`config.mk`:
```
export PLATFORM = ihp-sg13g2
export DESIGN_NAME = mul_datapath
export DESIGN_NICKNAME = d
export VERILOG_FILES = /design/src/rtl/mul_pkg.sv /design/src/rtl/mul_res_fifo.sv /design/src/rtl/mul_datapath.sv
export SDC_FILE = /design/constraint.sdc
export NUM_CORES = 1
export LEC_CHECK = 0
export BUFFER_PORTS_ARGS = -buffer_cell sg13g2_buf_1
export CAP_MARGIN = 0
export CORE_ASPECT_RATIO = 0.75
export CORE_UTILIZATION = 53
export CTS_CLUSTER_DIAMETER = 150
export DETAILED_ROUTE_END_ITERATION = 12
export HOLD_SLACK_MARGIN = 0.15
export PLACE_DENSITY = 0.78
export SYNTH_ARGS = -nofsm -noshare
export SYNTH_HDL_FRONTEND = slang
export SYNTH_HIERARCHICAL = 1
export SYNTH_SLANG_ARGS = --single-unit
```
`constraint.sdc`:
```
create_clock -name clk -period 1.43 [get_ports clk]
set_input_delay 0.0715 -clock clk [delete_from_list [all_inputs] [get_ports clk]]
set_output_delay 0.0715 -clock clk [all_outputs]
set_load 0.02 [all_outputs]
```
`src/rtl/mul_pkg.sv`:
```
// rtl/mul_pkg.sv - shared widths, result entry type and buffer depth for the multiplier datapath
package mul_pkg;

  localparam int MUL_W     = 8;
  localparam int MUL_PW    = 16;
  localparam int RES_DEPTH = 2;

  typedef struct packed {
    logic [MUL_PW-1:0] data;
    logic              ovf;
  } res_entry_t;

endpackage

```
`src/rtl/mul_res_fifo.sv`:
```
// rtl/mul_res_fifo.sv - 2-entry result FIFO with sticky drop flag for captures lost to a full buffer
module mul_res_fifo
  import mul_pkg::*;
#(
  parameter int DW = MUL_PW
) (
  input  logic          clk,
  input  logic          rst_n,
  input  logic          push,
  input  logic [DW-1:0] push_data,
  input  logic          pop,
  output logic [DW-1:0] head_data,
  output logic          empty,
  output logic          drop
);

  localparam int CW = $clog2(RES_DEPTH + 1);

  logic [DW-1:0] mem_q [RES_DEPTH];
  logic          wr_ptr_q, rd_ptr_q;
  logic [CW-1:0] count_q, count_d;
  logic          drop_q;
  logic          full, pop_ok, push_ok;

  assign empty = (count_q == '0);
  assign full  = (count_q == CW'(RES_DEPTH));
  // A pop frees the head slot this edge, so a full buffer still accepts a same-cycle push.
  assign pop_ok  = pop && !empty;
  assign push_ok = push && (!full || pop_ok);

  assign head_data = empty ? '0 : mem_q[rd_ptr_q];
  assign drop      = drop_q;

  always_comb begin
    count_d = count_q;
    case ({push_ok, pop_ok})
      2'b10:   count_d = count_q + CW'(1);
      2'b01:   count_d = count_q - CW'(1);
      default: count_d = count_q;
    endcase
  end

  always_ff @(posedge clk or negedge rst_n) begin
    if (!rst_n) begin
      for (int i = 0; i < RES_DEPTH; i++) mem_q[i] <= '0;
      wr_ptr_q <= 1'b0;
      rd_ptr_q <= 1'b0;
      count_q  <= '0;
      drop_q   <= 1'b0;
    end else begin
      if (push_ok) begin
        mem_q[wr_ptr_q] <= push_data;
        wr_ptr_q        <= ~wr_ptr_q;
      end
      if (pop_ok) rd_ptr_q <= ~rd_ptr_q;
      if (push && !push_ok) drop_q <= 1'b1;
      count_q <= count_d;
    end
  end

endmodule

```
`src/rtl/mul_datapath.sv`:
```
// rtl/mul_datapath.sv - repeated-addition multiplier datapath; MUL_OVF_EN adds a sticky overflow output
module mul_datapath
  import mul_pkg::*;
#(
  parameter int W  = MUL_W,
  parameter int PW = MUL_PW
) (
  input  logic          clk,
  input  logic          rst_n,
  input  logic [W-1:0]  data_in,
  input  logic          ld_a,
  input  logic          clr_a,
  input  logic          ld_b,
  input  logic          dec_b,
  input  logic          ld_p,
  input  logic          clr_p,
  input  logic          done,
  output logic          eqz,
  output logic [PW-1:0] res_data,
  output logic          res_valid,
  input  logic          res_ready,
  output logic          res_drop
`ifdef MUL_OVF_EN
  ,
  output logic          ovf
`endif
);

  logic [W-1:0]  a_q, b_q;
  logic [PW-1:0] p_q, p_sum;
  logic          done_q, capture, fifo_empty;

`ifdef MUL_OVF_EN
  localparam int DW = PW + 1;
  logic          ovf_q, carry;
  logic [DW-1:0] head;
  assign {carry, p_sum} = {1'b0, p_q} + (PW+1)'(a_q);
  assign res_data       = head[PW-1:0];
  assign ovf            = head[PW];
`else
  localparam int DW = PW;
  logic [DW-1:0] head;
  assign p_sum    = p_q + PW'(a_q);
  assign res_data = head;
`endif

  assign eqz       = (b_q == '0);
  assign capture   = done && !done_q;
  assign res_valid = !fifo_empty;

  always_ff @(posedge clk or negedge rst_n) begin
    if (!rst_n) begin
      a_q    <= '0;
      b_q    <= '0;
      p_q    <= '0;
      done_q <= 1'b0;
    end else begin
      done_q <= done;
      if (clr_a)     a_q <= '0;
      else if (ld_a) a_q <= data_in;
      // B saturates at zero so a stray dec_b never wraps the count.
      if (ld_b)                     b_q <= data_in;
      else if (dec_b && b_q != '0)  b_q <= b_q - W'(1);
      if (clr_p)     p_q <= '0;
      else if (ld_p) p_q <= p_sum;
    end
  end

`ifdef MUL_OVF_EN
  always_ff @(posedge clk or negedge rst_n) begin
    if (!rst_n)                ovf_q <= 1'b0;
    else if (clr_p)            ovf_q <= 1'b0;
    else if (ld_p && carry)    ovf_q <= 1'b1;
  end
`endif

  mul_res_fifo #(.DW(DW)) u_fifo (
    .clk       (clk),
    .rst_n     (rst_n),
    .push      (capture),
`ifdef MUL_OVF_EN
    .push_data ({ovf_q, p_q}),
`else
    .push_data (p_q),
`endif
    .pop       (res_ready),
    .head_data (head),
    .empty     (fifo_empty),
    .drop      (res_drop)
  );

endmodule

```
==> key figures <==
Status
  • Outcome: complete, but fails checks
  • Failing checks: fanout limit, setup timing

Clock tree
  • Clock H-tree levels: 4
  • Clock Root Buffer: buf_4
  • Skew-Pair Late Insertion Delay: 0.33 ns
  • Longest Clk Path Bufs: 2
  • Clock-pin slew on the worst setup and hold paths: 0.03 ns
  • Inserted Clock Buffers: 17
  • Clock sinks: 70
  • CTS tree: done

Timing
  • Final setup margin: -0.08561 ns
  • FMAX: 0.6598 GHz
  • Final hold vios: 0
  • RSZ-0062 raised after global routing: true
  • Fin crit share: 106.0%
  • Slew HR: 82.57%
  • Worst slew pin tran: 0.4370 ns
  • Finish-stage setup viols: 13
  • Hold Slack: 0.2119 ns
  • Final max-slew violation count: 0
  • Min Tclk post-route: 1.516 ns
  • Max-fanout violation count: 1
  • Final Skew: 0.003058 ns

Power and ir drop
  • Overall power: 0.005090 W
  • P_leak: 316.5 nW
  • Maximum vdd drop: 6.126 mV
  • Power per cell area: 627.9 nW/um^2

Floorplan
  • Site row count: 25
  • I/O Pins: 37
  • Tap cell count: 0
  • Die Area: 21700 sq um
  • Initial Utilization: 54.73%
  • Core area: 12160 sq um
  • Die Y: 132.0 microns
  • Die Wd: 164.4 microns

Worst setup path
  • Worst Setup Start Kind: flip-flop
  • FF-to-FF path depth: 9
  • CP delay by family, top: compound AO/OA/AOI/OAI gates
  • Critical Path Fanout Max: 7
  • Reg-to-reg endpoint: p_q[5]
  • Worst EP required: 1.64 ns
  • Critical path endpoint category: flip-flop
  • Setup CP Type: reg2reg
  • Critical Path Slowest Stage Cell: a221oi_1
  • Bufs and invs on worst path: 2
  • Worst r2r src: p_q[1]
  • Crit path DAT: 1.73 ns
  • CP cell instances: nand3_1 > a221oi_1 > buf_1 > o21ai_1 > buf_2 > a21oi_2 > or3_1 > nand3_1 > mux2_1
  • Setup slack, reg-to-reg: -0.09 ns
  • Largest stage delay, worst path: 0.24 ns
  • CP most frequent cell: nand3_1

Placement
  • RePlAce Congestion: 0.4504
  • Number of port buffers: 36
  • Placed cells: 431
  • Dpl hpwl: 8.155 mm

Logic synthesis
  • Yosys cell types: 36
  • Syn Std Cell Area: 6653 sq um
  • Post-Synthesis Cells: 366
  • Synth Warn #: 4
  • Dominant cells by area after synthesis: dfrbpq_1, mux2_1, a21oi_1
  • Seq/Total Area, Yosys: 51.54%
  • Top_reg_cell synth: dfrbpq_1
  • Net Count, Synth: 384
  • #FFs+latches synth: 70
  • Syn Area/Cell: 18.18 sq um
  • Synth top area share: 51.54%
  • Leading area contributor after synthesis: dfrbpq_1
  • Top-count cell post-synth: dfrbpq_1
  • Post-synth top cells: dfrbpq_1, nand2_1, a21oi_1

Global route
  • GR Util All Layers: 7.647%
  • Vias in the first global route: 3003
  • Grt total ovfl: 0
  • Largest net degree at the start of global routing: 17
  • First-pass GRT wire length: 19.16 mm
  • Initial antenna violation count: 0

Worst hold path
  • Worst hold start: done
  • Hold crit path type: in2reg
  • Hold endpoint: done_q
  • Worst hold path depth: 2

Drt
  • WL/cell: 24.38 microns
  • DRC: 0
  • DRT iter0 DRCs: 215
  • Routed vias: 3005
  • Via density: 6.034
  • TritonRoute pass-1 iters: 4
  • Antenna-violating nets left: 0
  • Post-Route WL: 12.14 mm

Finish
  • Share of cells above drive strength 1: 13.25%
  • Final nets: 508
  • P&R area growth vs syn: 21.84%
  • Final std cells w/o fill: 498
  • Finished Core Util: 66.69%
  • Filler cells: 535
  • ANT cells: 0

Job
  • Max_cap viols: 0
==> kinds of logic (layout without fill, tap and decap cells) <==
kind of cell | after synthesis | count (layout) | synth area share, %
compound gates | 67 | 67 | 9.325
xor+xnor | 19 | 19 | 4.145
simple gates | 146 | 146 | 19.39
mux | 39 | 39 | 10.96
buf+inv | 25 | 157 | 4.636
flops | 70 | 70 | 51.54
==> worst register-to-register path: cells and delay by family, from the launching register on <==
family / cells / stage delay (ns)
flops: 1 / 0.20
mux: 1 / 0.15
simple gates: 3 / 0.32
buf+inv: 2 / 0.28
compound gates: 3 / 0.45
==> through the flow <==
step	setup TNS [ns]	area [sq um]	setup WS, ns
floorplan	0	6653	0.01835
global placement	0	7042	0.02281
global route	-2.009	8107	-0.2018
CTS	-0.002484	7987	-0.002484
finish	-0.6759	8107	-0.08561
detailed placement	-0.4567	7042	-0.08075
==> placed cells by master, fill, tap and decap left out, drive strengths merged, types with 4 or more instances in the layout <==
cell type / instances
buf: 111
mux2: 39
dfrbpq: 70
nand2: 47
dlygate4sd3: 27
nor4: 5
nor2: 21
xor2: 9
nor2b: 12
nor3: 8
a21oi: 38
nand3: 6
nand2b: 29
and2: 5
inv: 19
or3: 4
o21ai: 25
or2: 4
xnor2: 10
==> metal layers <==
layer / up-vias / wire [microns] / global-route usage, %
Metal1: 1564 / - / -
Metal2: 1388 / 6787 / 19.41
Metal3: 53 / 5076 / 11.86
Metal4: 0 / 280 / 0.06236
Metal5: - / 0 / 0
==> power breakdown <==
group | switching, W | internal [W]
Combinational | 0.000313 | 0.000394
Sequential | 0.0000963 | 0.00289
Clock | 0.000535 | 0.000863
==> layout make-up <==
type / instances / area, sq um / share of cell area, %
Sequential cell: 70 / 3435 / 42.37
Multi-Input combinational cell: 271 / 2987 / 36.84
Timing Repair Buffer: 121 / 1190 / 14.68
Clock buffer: 17 / 391.9 / 4.834
Clock inverter: 10 / 54.43 / 0.6714
Inverter: 9 / 48.99 / 0.6043
==> worst max path at each step <==
| stage | start | end | slack [ns] | depth (start not counted) |
|---|---|---|---|---|
| detailed placement | p_q[0] | p_q[5] | -0.08 | 8 |
| global route | p_q[1] | p_q[5] | -0.20 | 9 |
| global placement | p_q[0] | p_q[11] | 0.02 | 8 |
| finish | p_q[1] | p_q[5] | -0.09 | 9 |
| CTS | p_q[0] | p_q[15] | -0.002 | 7 |
| floorplan | b_q[0] | b_q[3] | 0.02 | 7 |
==> state kept, by name, summed over array words and instances, names as in the netlist <==
register,cells
u_fifo/count_q,2
p_q,16
u_fifo/rd_ptr_q,1
b_q,8
u_fifo/drop,1
a_q,8
u_fifo/mem_q,32
done_q,1
u_fifo/wr_ptr_q,1
==> timing repair <==
item	CTS	global route
setup endpoints to repair	9	23
resized for setup	2	17
hold buffers	27	0
endpoints found under the hold margin	32	0
pin swaps	3	14
setup buffers	7	7
Power figures use the tool's default switching activity.
